### config.mk
export PLATFORM = asap7
export DESIGN_NAME = apb_spi_norflash_ctrl
export DESIGN_NICKNAME = d
export VERILOG_FILES = /design/src/rtl/apb_spi_norflash_ctrl_pkg.sv /design/src/rtl/apb_spi_norflash_ctrl_spi_frame_engine.sv /design/src/rtl/apb_spi_norflash_ctrl.sv
export SDC_FILE = /design/constraint.sdc
export NUM_CORES = 1
export LEC_CHECK = 0
export ABC_AREA = 1
export BUFFER_PORTS_ARGS = -buffer_cell BUFx2_ASAP7_75t_R
export CAP_MARGIN = 20
export CORE_MARGIN = 1.5
export CORE_UTILIZATION = 30
export CORNER = TC
export DETAILED_ROUTE_END_ITERATION = 10
export GPL_TIMING_DRIVEN = 0
export SYNTH_ARGS = -nofsm -noshare
export SYNTH_HDL_FRONTEND = slang
export SYNTH_SLANG_ARGS = --single-unit
### constraint.sdc
# times in ps, capacitances in fF
create_clock -name p_clk -period 570 [get_ports p_clk]
set_clock_uncertainty 5 [all_clocks]
set_input_delay 114 -clock p_clk [delete_from_list [all_inputs] [get_ports p_clk]]
set_output_delay 114 -clock p_clk [all_outputs]
set_load 3 [all_outputs]
### src/rtl/apb_spi_norflash_ctrl_pkg.sv
// Shared constants and frame state encoding for the APB to word-parallel NOR flash bridge.
package apb_spi_norflash_ctrl_pkg;

  localparam int LINEWIDE = 32;
  localparam int ADDR_W   = 24;
  localparam int CMD_W    = 8;

  localparam logic [CMD_W-1:0] CMD_READ  = 8'h01;
  localparam logic [CMD_W-1:0] CMD_WRITE = 8'h02;

  typedef enum logic [2:0] {
    IDLE   = 3'd0,
    CMD_LO = 3'd1,
    CMD_HI = 3'd2,
    DAT_LO = 3'd3,
    DAT_HI = 3'd4
  } frame_state_e;

endpackage

### src/rtl/apb_spi_norflash_ctrl_spi_frame_engine.sv
// Two-beat flash frame sequencer: owns the frame FSM and drives s_clk, s_css and s_mosi.
module spi_frame_engine
  import apb_spi_norflash_ctrl_pkg::*;
(
  input  logic                clk_i,
  input  logic                rst_i,
  input  logic                start_i,
  input  logic                write_i,
  input  logic [LINEWIDE-1:0] cmd_word_i,
  input  logic [LINEWIDE-1:0] data_word_i,
  output logic                busy_o,
  output logic                capture_o,
  output logic                s_clk_o,
  output logic                s_css_o,
  output logic [LINEWIDE-1:0] s_mosi_o
);

  frame_state_e        state_q, state_d;
  logic                sclk_q, sclk_d;
  logic                css_q, css_d;
  logic [LINEWIDE-1:0] mosi_q, mosi_d;

  // Next-state and pin values for each phase of the frame.
  always_comb begin
    state_d = state_q;
    sclk_d  = sclk_q;
    css_d   = css_q;
    mosi_d  = mosi_q;
    case (state_q)
      IDLE: begin
        if (start_i) begin
          css_d   = 1'b0;
          mosi_d  = cmd_word_i;
          state_d = CMD_LO;
        end else begin
          state_d = IDLE;
        end
      end
      CMD_LO: begin
        sclk_d  = 1'b1;
        state_d = CMD_HI;
      end
      CMD_HI: begin
        sclk_d  = 1'b0;
        mosi_d  = data_word_i;
        state_d = DAT_LO;
      end
      DAT_LO: begin
        sclk_d  = 1'b1;
        state_d = DAT_HI;
      end
      DAT_HI: begin
        sclk_d  = 1'b0;
        css_d   = 1'b1;
        mosi_d  = {LINEWIDE{1'b0}};
        state_d = IDLE;
      end
      default: begin
        sclk_d  = 1'b0;
        css_d   = 1'b1;
        mosi_d  = {LINEWIDE{1'b0}};
        state_d = IDLE;
      end
    endcase
  end

  // Frame state and pin registers; reset leaves the flash deselected.
  always_ff @(posedge clk_i or posedge rst_i) begin
    if (rst_i) begin
      state_q <= IDLE;
      sclk_q  <= 1'b0;
      css_q   <= 1'b1;
      mosi_q  <= {LINEWIDE{1'b0}};
    end else begin
      state_q <= state_d;
      sclk_q  <= sclk_d;
      css_q   <= css_d;
      mosi_q  <= mosi_d;
    end
  end

  assign busy_o    = (state_q != IDLE);
  assign capture_o = (state_q == DAT_HI) && !write_i;
  assign s_clk_o   = sclk_q;
  assign s_css_o   = css_q;
  assign s_mosi_o  = mosi_q;

endmodule

### src/rtl/apb_spi_norflash_ctrl.sv
// APB slave front end: decodes zero-wait accesses, latches the request and holds the read result.
module apb_spi_norflash_ctrl
  import apb_spi_norflash_ctrl_pkg::*;
(
  input  logic                p_clk,
  input  logic                p_rst,
  input  logic [LINEWIDE-1:0] p_addr,
  input  logic                p_write,
  input  logic                p_sel_x,
  input  logic                p_enable,
  input  logic [LINEWIDE-1:0] p_wdata,
  output logic [LINEWIDE-1:0] p_rdata,
  output logic [LINEWIDE-1:0] s_mosi,
  input  logic [LINEWIDE-1:0] s_miso,
  output logic                s_clk,
  output logic                s_css
);

  logic                write_q, write_d;
  logic [LINEWIDE-1:0] wdata_q, wdata_d;
  logic [LINEWIDE-1:0] rdata_q, rdata_d;
  logic                busy_s, capture_s, accept_s;
  logic [LINEWIDE-1:0] cmd_word_s, data_word_s;
  logic                unused_addr_s;

  // Access-phase edges arriving while a frame is in flight are dropped.
  assign accept_s      = p_sel_x && p_enable && !busy_s;
  assign cmd_word_s    = {p_addr[ADDR_W-1:0], (p_write ? CMD_WRITE : CMD_READ)};
  assign data_word_s   = write_q ? wdata_q : {LINEWIDE{1'b0}};
  assign unused_addr_s = ^p_addr[LINEWIDE-1:ADDR_W];

  // Request latch on accept and read capture at the end of a read frame.
  always_comb begin
    write_d = write_q;
    wdata_d = wdata_q;
    rdata_d = rdata_q;
    if (accept_s) begin
      write_d = p_write;
      wdata_d = p_wdata;
    end else begin
      write_d = write_q;
      wdata_d = wdata_q;
    end
    if (capture_s) begin
      rdata_d = s_miso;
    end else begin
      rdata_d = rdata_q;
    end
  end

  // Request and read-data registers.
  always_ff @(posedge p_clk or posedge p_rst) begin
    if (p_rst) begin
      write_q <= 1'b0;
      wdata_q <= {LINEWIDE{1'b0}};
      rdata_q <= {LINEWIDE{1'b0}};
    end else begin
      write_q <= write_d;
      wdata_q <= wdata_d;
      rdata_q <= rdata_d;
    end
  end

  spi_frame_engine u_engine (
    .clk_i       (p_clk),
    .rst_i       (p_rst),
    .start_i     (accept_s),
    .write_i     (write_q),
    .cmd_word_i  (cmd_word_s),
    .data_word_i (data_word_s),
    .busy_o      (busy_s),
    .capture_o   (capture_s),
    .s_clk_o     (s_clk),
    .s_css_o     (s_css),
    .s_mosi_o    (s_mosi)
  );

  assign p_rdata = rdata_q;

endmodule

* Word-level counts from Yosys, hierarchy flattened *
Index checks and enable logic that the tools add are counted.

storage, ports and cells
  output and inout port bits = 66
  bits in registers = 102
  input port bits = 101

cells by class
  multiplexer cells = 9
  eq/ne operators = 5
  bitwise logic cells = 2
  reductions and logical operators = 11

operators with widths
  cell                  number
  $pmux W32 S3          1
  $mux W32              2
  $pmux W3 S4           1
  $eq A3 B2 Y1 const B  2
  $pmux W1 S2           2
  $reduce_and A2 Y1     2
  $eq A3 B1 Y1 const B  1
  $eq A3 B3 Y1 const B  1
  $logic_and A1 B1 Y1   3
  $logic_not A3 Y1      1
  $reduce_bool A3 Y1    1
  $reduce_or A3 Y1      1
  $logic_not A1 Y1      2
  $mux W1               2
  $mux W2               1
  $ne A2 B2 Y1 const B  1
  $not A1 Y1            2
  $reduce_or A2 Y1      1

* Logic depth before layout (Yosys ltp) *
Gate-level depths: netlist (run 1).

  word-level depth = 5
  mapped depth = 7
  gate-level depth less buffers = 5

* Modules after synthesis *
Synthesis (run 1) repeated with hierarchy kept, for this count alone.

second synthesis, totals
  cells, all modules = 661
  area, all modules = 86.634 um^2

modules (own cells, without submodules)
  module                 cells an instance  times used  area each (um^2)
  apb_spi_norflash_ctrl  353                1           47.837
  spi_frame_engine       308                1           38.797

* Worst setup path before layout (run 1) *
Ideal clock, no wire load.

  kind = in2reg
  from = in p_sel_x
  to = reg u_engine.mosi_q[0], in the netlist u_engine.s_mosi_o[0]
  data arrival time = 230.7 ps
  library setup time = 25.3 ps
  path buffers = 2
  stages = 6
  required time = 539.7 ps
  setup slack = 309.0 ps
  path through = AND2x2 OAI21x1 BUFx3 BUFx6f NAND2x1 OAI21x1

on the way
  word-level cells in the longest chain between the ends = 4

ends and longest elaborated chain
  what                               line                                          text
  start: declaration                 apb_spi_norflash_ctrl.sv:9                    input logic p_sel_x,
  $logic_and A1 B1 Y1 (2 in series)  apb_spi_norflash_ctrl.sv:27                   assign accept_s = p_sel_x && p_enable && !busy_s;
  $ne A2 B2 Y1 (no line)             n/a
  $reduce_and A2 Y1 (no line)        n/a
  end signal: assignment             apb_spi_norflash_ctrl_spi_frame_engine.sv:73  mosi_q <= {LINEWIDE{1'b0}};
  end signal: assignment             apb_spi_norflash_ctrl_spi_frame_engine.sv:78  mosi_q <= mosi_d;
  end: declaration                   apb_spi_norflash_ctrl_spi_frame_engine.sv:21  logic [LINEWIDE-1:0] mosi_q, mosi_d;

No other way between the ends.
A chain may end at the register's enable or synchronous reset.

* Final worst setup path (run 1) *
  from = reg rdata_q[14], in the netlist p_rdata[14]
  to = out p_rdata[14]

RTL lines
  what                      line                         text
  start: declaration        apb_spi_norflash_ctrl.sv:21  logic [LINEWIDE-1:0] rdata_q, rdata_d;
  start signal: assignment  apb_spi_norflash_ctrl.sv:56  rdata_q <= {LINEWIDE{1'b0}};
  start signal: assignment  apb_spi_norflash_ctrl.sv:60  rdata_q <= rdata_d;
  end: declaration          apb_spi_norflash_ctrl.sv:12  output logic [LINEWIDE-1:0] p_rdata,

No word-level cell between the ends.

==> Implementation_results.wiki, run 1 <==
{| class="wikitable"
! Metric !! Value
|-
| Run status || finished, final reports clean
|-
| Final ANT Viol Nets || 0
|-
| Count of max-cap constraint violations || 0
|-
| Combinational fraction of design power || 50.2%
|-
| Antenna diode count || 0
|-
| Number of global-route vias before repair || just under 5000
|-
| Flop and latch count out of synthesis || ~100
|-
| Post-CTS Repair Setup Buffers || 0
|-
| Routability-driven placement congestion ratio || around 0.52
|-
| Slowest cell on the critical path || DFFASRHQNx1_ASAP7_75t_R
|-
| Worst hold path type || reg -> reg
|-
| Clock Root Buffer || BUFx4_ASAP7_75t_R
|-
| Standby leakage power || approximately 63 nW
|-
| Number of cells produced by synthesis || 466
|-
| Total power || approximately 0.0011 W
|-
| Total of fill cells in the finished design || roughly 1200
|-
| Fraction of the yosys area taken by sequential cells || 53.24%
|-
| Crit-path max FO || 2
|-
| Global-route wire length before repair || roughly 2.6 mm
|-
| Critical path endpoint category || output port
|-
| Launching element type of the critical path || flop
|-
| Switching power of the nets || between 0.0004 and 0.0005 W
|-
| Period minus WS final || ~300 ps
|-
| Highest attainable clock frequency || 3.374 GHz
|-
| Worst Hold Path Cells || 1
|-
| Max-slew headroom || 76.77%
|-
| Signal arrival time at the worst endpoint || roughly 180 ps
|-
| Worst Reg2Reg Path Length in Cells || 7
|-
| Sequential fraction of design power || between 30% and 40%
|-
| Number of failing hold endpoints at the final stage || 0
|-
| Setup CP Type || reg -> out
|-
| Initial core utilization || 30.45%
|-
| Vias per cell || slightly below 6
|-
| Width of the chip || between 15 and 20 µm
|-
| Placed instance count || about 840
|-
| Chain of cells forming the critical path || INVx1, BUFx2
|-
| Count of boundary I/O pins || between 150 and 200
|-
| Worst-Skew Late Latency || about 66 ps
|-
| Overall Global Routing Usage || under 10%
|-
| Worst-path clk slew || 32 ps
|-
| Mapped Avg Cell Area || about 0.16 µm²
|-
| Worst-case vdd ir drop || 2.752 mV
|-
| Area occupied by multi-input gates || 27.69 µm²
|-
| PostCTS Resize Cnt || 0
|-
| DRT Pass-1 Iters || 3
|-
| Port Buffers || 158
|-
| Switching share of power || 43.88%
|-
| TritonCTS sink count || around 100
|-
| Count of final setup violators || 0
|-
| Required time worst endpoint || 451 ps
|-
| Area of the die || approximately 340 µm²
|-
| Post-synth top area cell || DFFASRHQNx1_ASAP7_75t_R
|-
| Commonest cells after routing, fill and taps aside || BUFx2_ASAP7_75t_R, DFFASRHQNx1_ASAP7_75t_R, TIEHIx1_ASAP7_75t_R
|-
| Worst path max stage delay || about 70 ps
|-
| Post-route non-filler standard cell count || around 860
|-
| Top-area cell type share of the netlist area || a little over half
|-
| Cell area power density || approximately 11000 nW/µm²
|-
| Remaining global-route overflow || 0
|-
| Unrepaired setup endpoints after global routing || false
|-
| Hold-fix buffer count after cts || 0
|-
| Share of power burned in the clock network || 12.0%
|-
| Transition time of the tightest slew-check pin || around 74 ps
|-
| Largest net degree at the start of global routing || 44
|-
| Number of buffers created by CTS || 9
|-
| Cell Area, Synth || roughly 73 µm²
|-
| Number of distinct library cells after synthesis || 22
|-
| Final wirelength || 1.674 mm
|-
| Total cell area at the placement stage || around 93 µm²
|-
| Top cells by area, synth || DFFASRHQNx1_ASAP7_75t_R, OAI21x1_ASAP7_75t_R, NAND2x1_ASAP7_75t_R
|-
| Die extent in y || 18.56 µm
|-
| Storage cell area || roughly 39 µm²
|-
| Final slew viol count || 0
|-
| Mean routed wirelength per cell || between 1.5 and 2 µm
|-
| Internal power consumption || just over 0.0006 W
|-
| DPL Wire Length || around 1.3 mm
|-
| FP Rows || 57
|-
| Fraction of the cycle the final worst path needs || 51.99%
|-
| Vias after detailed routing || ~5000
|-
| Ratio of cells with drive above 1 in the final layout || between 20% and 30%
|-
| Commonest non-fill, non-tap cell in the layout || BUFx2_ASAP7_75t_R
|-
| Area growth from synthesis to final layout || 30.48%
|-
| Area of all placed cells without fillers || between 90 and 100 µm²
|-
| Largest buffer count on any clock path || 2
|-
| Number of design rule violations left after detail routing || 0
|-
| Syn. warnings || 1
|-
| Total core area || about 240 µm²
|-
| CTS H-Tree Depth || 3
|-
| Post-Route Setup TNS || 0 ps
|-
| Clock tree from TritonCTS || built
|-
| Violation count after the first detailed-route iteration || 80
|-
| Post-layout nets || 839
|}
==> area by class of cell <==
type                            instances  share of cell area (%)
Timing Repair Buffer                  160                   13.08
Tap cell                              114                   3.508
Sequential cell                       102                   40.81
Buffer                                 30                   3.231
Inverter                               72                   3.370
Multi-Input combinational cell        261                   29.22
Clock inverter                          3                  0.2770
Clock buffer                           13                   1.800
Tie cell                              102                   4.708
==> cells in the mapped netlist <==
cell type	n
DFFASRHQNx1_ASAP7_75t_R	102
INVx1_ASAP7_75t_R	71
OAI21x1_ASAP7_75t_R	67
NAND2x1_ASAP7_75t_R	59
NOR2x1_ASAP7_75t_R	59
AOI21x1_ASAP7_75t_R	32
AOI22x1_ASAP7_75t_R	26
BUFx3_ASAP7_75t_R	16
BUFx2_ASAP7_75t_R	6
OR4x1_ASAP7_75t_R	6
BUFx6f_ASAP7_75t_R	5
OA21x2_ASAP7_75t_R	3
AO21x1_ASAP7_75t_R	2
BUFx4f_ASAP7_75t_R	2
NAND2x2_ASAP7_75t_R	2
NOR2x2_ASAP7_75t_R	2
AND2x2_ASAP7_75t_R	1
AND4x1_ASAP7_75t_R	1
BUFx12f_ASAP7_75t_R	1
INVx2_ASAP7_75t_R	1
NAND3x1_ASAP7_75t_R	1
TIEHIx1_ASAP7_75t_R	1
==> worst max-delay path, delay by kind of cell, from the launching register on <==
kind,cells,cell delay [ps]
DFF,1,70
buffers and inverters,2,38
==> path summary, 6_finish.rpt <==
| check | startpoint | endpoint | slack [ps] |
|---|---|---|---|
| hold / removal | p_rdata[4]$_DFFE_PP0P_ | p_rdata[4]$_DFFE_PP0P_ | 49 |
| min in group asynchronous | p_rst | p_rdata[15]$_DFFE_PP0P_ | 50 |
| setup / recovery | p_rdata[14]$_DFFE_PP0P_ | p_rdata[14] | 274 |
| max in group asynchronous | p_rst | u_engine.s_css_o$_DFFE_PP1P_ | 376 |
| hold reg to reg | p_rdata[4]$_DFFE_PP0P_ | p_rdata[4]$_DFFE_PP0P_ | 49 |
| setup reg to reg | u_engine.state_q[2]$_DFF_PP0_ | wdata_q[3]$_DFFE_PP0P_ | 293 |
==> layer usage <==
metal	global-route usage (%)	wire, µm
M3	10.46	710
M2	13.79	680
M4	2.608	166
M6	0	0
M5	2.768	116
M7	0	0
==> cells by family (layout without fill, tap and decap cells) <==
kind of cell	count (synthesis)	after routing	share of synthesized area, %
flip-flops	102	102	53.24
AND/OR/NAND/NOR	131	131	16.34
AO/OA/AOI/OAI	130	130	21.78
buffers and inverters	102	278	8.573
other	1	102	0.06023
==> power by group through the flow <==
| stage | registers (W) | clock network, W | logic, W |
|---|---|---|---|
| floorplan | 0.000410 | 0 | 0.000421 |
| CTS | 0.000409 | 0.000134 | 0.000552 |
| finish | 0.000408 | 0.000130 | 0.000542 |
| detailed placement | 0.000416 | 0 | 0.000551 |
| global placement | 0.000416 | 0 | 0.000547 |
| global route | 0.000414 | 0.000140 | 0.000575 |
==> state kept, by name, summed over array words and instances (netlist names) <==
register,cells
p_rdata,32
u_engine.s_clk_o,1
wdata_q,32
u_engine.state_q,3
u_engine.s_mosi_o,32
u_engine.s_css_o,1
write_q,1
==> metrics by stage <==
| stage | hold WS (ps) | util [%] | setup slack [ps] |
|---|---|---|---|
| 6_report | 49.32 | 39.73 | 273.7 |
| 2_1_floorplan | 49.76 | - | 62.10 |
| 5_1_grt | 47.52 | 39.73 | 262.3 |
| 4_1_cts | 50.02 | 39.73 | 270.5 |
| 3_5_place_dp | 51.46 | 38.90 | 270.1 |
| 3_3_place_gp | 51.04 | 38.52 | -81.40 |
Power figures use the tool's default switching activity.
==> run 2: changes to the inputs <==
clock period = 240 ps   (was 570 ps; I/O delays follow)
==> Implementation_results.wiki, run 2 (same netlist as run 1, synthesis figures left out) <==
{| class="wikitable"
! Metric !! Value
|-
| Worst path max stage delay || 72 ps (+2 ps)
|-
| FP Rows || 57 (unchanged)
|-
| Clock tree from TritonCTS || built
|-
| Required time worst endpoint || 286 ps (-165 ps)
|-
| Antenna diode count || 0 (unchanged)
|-
| Die extent in y || 18.56 µm (unchanged)
|-
| Count of final setup violators || 62 (+62)
|-
| Overall Global Routing Usage || 6.316% (+0.35 points)
|-
| Final slew viol count || 0 (unchanged)
|-
| Violations in the final reports || negative setup slack
|-
| Violation count after the first detailed-route iteration || 70 (-13%)
|-
| Unrepaired setup endpoints after global routing || true
|-
| Clock Root Buffer || BUFx4_ASAP7_75t_R
|-
| FF-to-FF End || u_engine.s_mosi_o[11]$_DFFE_PP0P_
|-
| Worst Reg2Reg Path Length in Cells || 8 (+1)
|-
| Launching element type of the critical path || flop
|-
| Highest attainable clock frequency || 3.931 GHz
|-
| Final ANT Viol Nets || 0 (unchanged)
|-
| Mean routed wirelength per cell || 1.827 µm (-6.5%)
|-
| Transition time of the tightest slew-check pin || 117.0 ps (+42.62 ps)
|-
| Count of boundary I/O pins || 167 (unchanged)
|-
| Area growth from synthesis to final layout || 52.58%
|-
| Post-Route Setup TNS || -437.3 ps (-437.3 ps)
|-
| Largest buffer count on any clock path || 2 (unchanged)
|-
| Post-route non-filler standard cell count || 1016 (+19%)
|-
| Worst-case vdd ir drop || 8.341 mV (+200%)
|-
| Area of the die || 344.4 µm² (unchanged)
|-
| Hold endpoint || wdata_q[21]$_DFFE_PP0P_
|-
| Port Buffers || 158 (unchanged)
|-
| Run status || finished with violations
|-
| Cell area power density || 26230 nW/µm² (+130%)
|-
| Chain of cells forming the critical path || BUFx3, BUFx3, NAND3x2, OAI21x1, BUFx6f, BUFx12f, BUFx12f, OAI21x1
|-
| Commonest cells after routing, fill and taps aside || BUFx2_ASAP7_75t_R, DFFASRHQNx1_ASAP7_75t_R, TIEHIx1_ASAP7_75t_R
|-
| Number of failing hold endpoints at the final stage || 0 (unchanged)
|-
| Routability-driven placement congestion ratio || 0.5218 (about the same)
|-
| Period minus WS final || 254.4 ps
|-
| Worst reg2reg setup slack || -14 ps (-308 ps)
|-
| Initial core utilization || 30.45% (unchanged)
|-
| Worst-path clk slew || 33 ps (about the same)
|-
| Placed instance count || 841 (unchanged)
|-
| Area of all placed cells without fillers || 110.8 µm² (+17%)
|-
| Total cell area at the placement stage || 92.87 µm² (about the same)
|-
| Critical path endpoint category || flop
|-
| Standby leakage power || 84.60 nW (+34%)
|-
| Signal arrival time at the worst endpoint || 300 ps (+123 ps)
|-
| Max-slew headroom || 63.45% (-13 points)
|-
| Launch instance of the worst min-delay path || p_wdata[21]
|-
| Worst setup margin || -14.37 ps (-288.0 ps)
|-
| Fraction of the cycle the final worst path needs || 106.0%
|-
| Count of max-cap constraint violations || 0 (unchanged)
|-
| Number of buffers created by CTS || 9 (unchanged)
|-
| Worst-Skew Late Latency || 68 ps (+2 ps)
|-
| Post-layout nets || 998 (+19%)
|-
| Worst hold path type || in -> reg
|-
| Reg-to-reg startpoint || u_engine.state_q[1]$_DFF_PP0_
|-
| TritonCTS sink count || 102 (unchanged)
|-
| Setup CP Type || reg -> reg
|-
| Vias per cell || 5.673 (-3.1%)
|-
| Number of global-route vias before repair || 5162 (+7.2%)
|-
| Width of the chip || 18.56 µm (unchanged)
|-
| Worst Hold Path Cells || 4 (+3)
|-
| Vias after detailed routing || 5764 (+15%)
|-
| Largest net degree at the start of global routing || 38 (-14%)
|-
| DRT Pass-1 Iters || 4 (+1)
|-
| Remaining global-route overflow || 0 (unchanged)
|-
| Total core area || 238.5 µm² (unchanged)
|-
| DPL Wire Length || 1.324 mm (+0.91%)
|-
| Final wirelength || 1.856 mm (+11%)
|-
| Number of design rule violations left after detail routing || 0 (unchanged)
|-
| Ratio of cells with drive above 1 in the final layout || 44.68% (+16 points)
|-
| Largest delay share family, worst path || buffers and inverters
|-
| Crit-path max FO || 6 (+4)
|-
| Number of buffers and inverters on the critical path || 5 (+3)
|-
| CTS H-Tree Depth || 3 (unchanged)
|-
| Global-route wire length before repair || 2.772 mm (+6.6%)
|-
| Commonest non-fill, non-tap cell in the layout || BUFx2_ASAP7_75t_R
|-
| Slowest cell on the critical path || DFFASRHQNx1_ASAP7_75t_R
|}
run 2: worst max path at each step:
stage	startpoint	endpoint	slack, ps	cells after the start
final	u_engine.state_q[1]$_DFF_PP0_	u_engine.s_mosi_o[11]$_DFFE_PP0P_	-14	8
after global routing	u_engine.state_q[1]$_DFF_PP0_	wdata_q[3]$_DFFE_PP0P_	-23	8
after CTS	u_engine.state_q[0]$_DFF_PP0_	wdata_q[13]$_DFFE_PP0P_	-12	6
after detailed placement	u_engine.state_q[2]$_DFF_PP0_	wdata_q[3]$_DFFE_PP0P_	-35	7
after global placement	p_rst	u_engine.s_css_o$_DFFE_PP1P_	-92	2
after floorplan	u_engine.state_q[2]$_DFF_PP0_	wdata_q[0]$_DFFE_PP0P_	-14	7
run 2: per-stage QoR:
stage	hold WS, ps	utilization [%]	total power [W]	setup slack (ps)
detailed placement	51.51	38.94	0.002309	-34.89
global placement	50.86	38.66	0.002299	-92.26
CTS	0.9802	44.06	0.002735	-12.01
floorplan	48.77	-	0.001986	-13.70
global route	0.1248	46.46	0.003032	-23.20
finish	4.930	46.46	0.002906	-14.37
run 2: worst register-to-register path: cells and delay by family (launching register included):
family	cells	stage delay [ps]
buf+inv	5	117
flops	1	72
compound gates	2	27
simple gates	1	17
run 2: final cells by class:
cell class                 count  area (µm²)
clock inverter                 7       1.021
timing repair buffer         323       26.32
inverter                      72       3.353
buffer                        26       3.922
tie                          102       4.461
fill                        1217       127.7
multi-input combinational    261       28.82
clock buffer                   9      0.9185
tap                          114       3.324
sequential                   102       38.67
run 2: timing repair:
action,4_1_cts,5_1_grt
pin swaps,14,14
setup endpoints to repair,97,101
hold endpoints to repair,125,22
resized for setup,34,63
cloned,4,3
hold buffers,90,22
setup buffers,16,28
run 2: report_power, final:
| group | internal (W) | switching, W |
|---|---|---|
| combinational | 0.000755 | 0.000907 |
| clock | 0.0000897 | 0.000197 |
| sequential | 0.000808 | 0.000150 |
| total | 0.00165 | 0.00125 |
run 2: per-layer routing:
layer,wire length (µm),GRT usage [%],vias to the layer above,part of all wire [%]
M7,0,0,-,0
M6,0,0,0,0
M5,94,2.326,0,5.1
M4,176,2.123,78,9.5
M3,837,11.57,295,45
M2,748,15.15,3163,40
M1,-,-,2228,-
==> run 3: changes to the inputs <==
CORE_UTILIZATION = 48   (was 30)
PLACE_DENSITY = 0.78   (was unset)
SKIP_CTS_REPAIR_TIMING = 1   (was unset)
==> Implementation_results.wiki, run 3 (same netlist as run 1, synthesis figures left out) <==
{| class="wikitable"
! Metric !! Value
|-
| Worst hold path type || in -> reg
|-
| Violation count after the first detailed-route iteration || 150 (+110%)
|-
| Transition time of the tightest slew-check pin || 92.38 ps (-24.58 ps)
|-
| Remaining global-route overflow || 0 (unchanged)
|-
| Run status || finished with violations
|-
| Final ANT Viol Nets || 0 (unchanged)
|-
| Vias after detailed routing || 5656 (-1.9%)
|-
| Commonest cells after routing, fill and taps aside || BUFx2_ASAP7_75t_R, DFFASRHQNx1_ASAP7_75t_R, TIEHIx1_ASAP7_75t_R
|-
| Setup CP Type || reg -> reg
|-
| Worst-case vdd ir drop || 8.082 mV (-3.1%)
|-
| Vias per cell || 5.941 (+4.7%)
|-
| Ratio of cells with drive above 1 in the final layout || 40.49% (-4.2 points)
|-
| Initial core utilization || 48.76% (+18 points)
|-
| Largest buffer count on any clock path || 2 (unchanged)
|-
| Mean routed wirelength per cell || 1.852 µm (+1.4%)
|-
| Final wirelength || 1.763 mm (-5.0%)
|-
| Fraction of the cycle the final worst path needs || 109.0% (+3.0 points)
|-
| Critical path endpoint category || flop
|-
| Number of global-route vias before repair || 4960 (-3.9%)
|-
| Commonest non-fill, non-tap cell in the layout || BUFx2_ASAP7_75t_R
|-
| Overall Global Routing Usage || 8.235% (+1.9 points)
|-
| Area of the die || 234.1 µm² (-32%)
|-
| Period minus WS final || 261.5 ps (+7.125 ps)
|-
| Worst-path clk slew || 30 ps (-3 ps)
|-
| DRT Pass-1 Iters || 4 (unchanged)
|-
| Max-slew headroom || 71.13% (+7.7 points)
|-
| Worst-Skew Late Latency || 66 ps (-2 ps)
|-
| Highest attainable clock frequency || 3.824 GHz (-2.7%)
|-
| DPL Wire Length || 1.251 mm (-5.5%)
|-
| FP Rows || 45 (-21%)
|-
| Number of buffers created by CTS || 9 (unchanged)
|-
| Signal arrival time at the worst endpoint || 305 ps (+5 ps)
|-
| Worst setup margin || -21.50 ps (-7.125 ps)
|-
| Crit-path max FO || 5 (-1)
|-
| Post-Route Setup TNS || -887.5 ps (-450.2 ps)
|-
| Unrepaired setup endpoints after global routing || true
|-
| Number of design rule violations left after detail routing || 0 (unchanged)
|-
| Post-layout nets || 958 (-4.0%)
|-
| Count of boundary I/O pins || 167 (unchanged)
|-
| Cell area power density || 26850 nW/µm² (+2.4%)
|-
| Launching element type of the critical path || flop
|-
| TritonCTS sink count || 102 (unchanged)
|-
| Total cell area at the placement stage || 92.29 µm² (-0.63%)
|-
| CTS H-Tree Depth || 3 (unchanged)
|-
| Antenna diode count || 0 (unchanged)
|-
| Port Buffers || 158 (unchanged)
|-
| Area of all placed cells without fillers || 106.6 µm² (-3.8%)
|-
| Area growth from synthesis to final layout || 46.72%
|-
| Number of failing hold endpoints at the final stage || 0 (unchanged)
|-
| Count of final setup violators || 94 (+52%)
|-
| Routability-driven placement congestion ratio || 0.5809 (+11%)
|-
| Clock tree from TritonCTS || built
|-
| Required time worst endpoint || 284 ps (-2 ps)
|-
| Standby leakage power || 80.59 nW (-4.7%)
|-
| Largest net degree at the start of global routing || 41 (+7.9%)
|-
| Violations in the final reports || negative setup slack
|-
| Total core area || 148.9 µm² (-38%)
|-
| Count of max-cap constraint violations || 0 (unchanged)
|-
| Width of the chip || 15.30 µm (-18%)
|-
| Die extent in y || 15.30 µm (-18%)
|-
| Clock Root Buffer || BUFx4_ASAP7_75t_R
|-
| Global-route wire length before repair || 2.425 mm (-13%)
|-
| Final slew viol count || 0 (unchanged)
|}
-- run 3: layout make-up --
class | count | area, µm²
buffer | 30 | 4.549
clock buffer | 13 | 1.677
clock inverter | 3 | 0.2770
fill | 726 | 42.38
inverter | 72 | 3.266
multi-input combinational | 261 | 28.52
sequential | 102 | 38.67
tap | 90 | 2.624
tie | 102 | 4.461
timing repair buffer | 279 | 22.51
-- run 3: report_power, final --
group,internal [W],switching (W)
logic,0.000704,0.000877
clock network,0.000137,0.000170
registers,0.000809,0.000163
total,0.00165,0.00121
-- run 3: worst paths after layout --
check	from	slack [ps]	to	cells after the start
max in group asynchronous	p_rst	123	u_engine.s_css_o$_DFFE_PP1P_	4
setup reg to reg	u_engine.state_q[0]$_DFF_PP0_	-21	u_engine.s_mosi_o[1]$_DFFE_PP0P_	7
min in group asynchronous	p_rst	8	p_rdata[23]$_DFFE_PP0P_	3
setup / recovery	u_engine.state_q[0]$_DFF_PP0_	-21	u_engine.s_mosi_o[1]$_DFFE_PP0P_	7
hold reg to reg	p_rdata[19]$_DFFE_PP0P_	50	p_rdata[19]$_DFFE_PP0P_	1
hold / removal	p_wdata[24]	7	wdata_q[24]$_DFFE_PP0P_	4
-- run 3: metal layers --
layer | global-route usage (%) | wire (µm) | vias up | share of wire, %
M7 | 0 | 0 | - | 0
M6 | 0 | 0 | 0 | 0
M5 | 3.552 | 101 | 0 | 5.7
M4 | 2.982 | 195 | 87 | 11
M3 | 15.85 | 851 | 377 | 48
M2 | 18.20 | 613 | 3044 | 35
M1 | - | - | 2148 | -
-- run 3: critical path, stage by stage, from the launching register on --
cell	delay, ps
DFFASRHQNx1_ASAP7_75t_R	82
INVx1_ASAP7_75t_R	24
NAND2x1_ASAP7_75t_R	29
OAI21x1_ASAP7_75t_R	22
BUFx3_ASAP7_75t_R	24
BUFx6f_ASAP7_75t_R	21
BUFx6f_ASAP7_75t_R	22
OAI21x1_ASAP7_75t_R	13
-- run 3: through the flow --
step | setup slack [ps] | util, % | total power, W | hold WS, ps | instances
floorplan | -13.70 | - | 0.001986 | 48.77 | 567
finish | -21.50 | 71.54 | 0.002861 | 7.379 | 952
CTS | -35.52 | 63.28 | 0.002592 | -10.80 | 833
global placement | -77.79 | 61.45 | 0.002271 | 51.01 | 815
global route | -28.14 | 71.54 | 0.002967 | 3.124 | 952
detailed placement | -34.90 | 61.97 | 0.002297 | 51.50 | 817
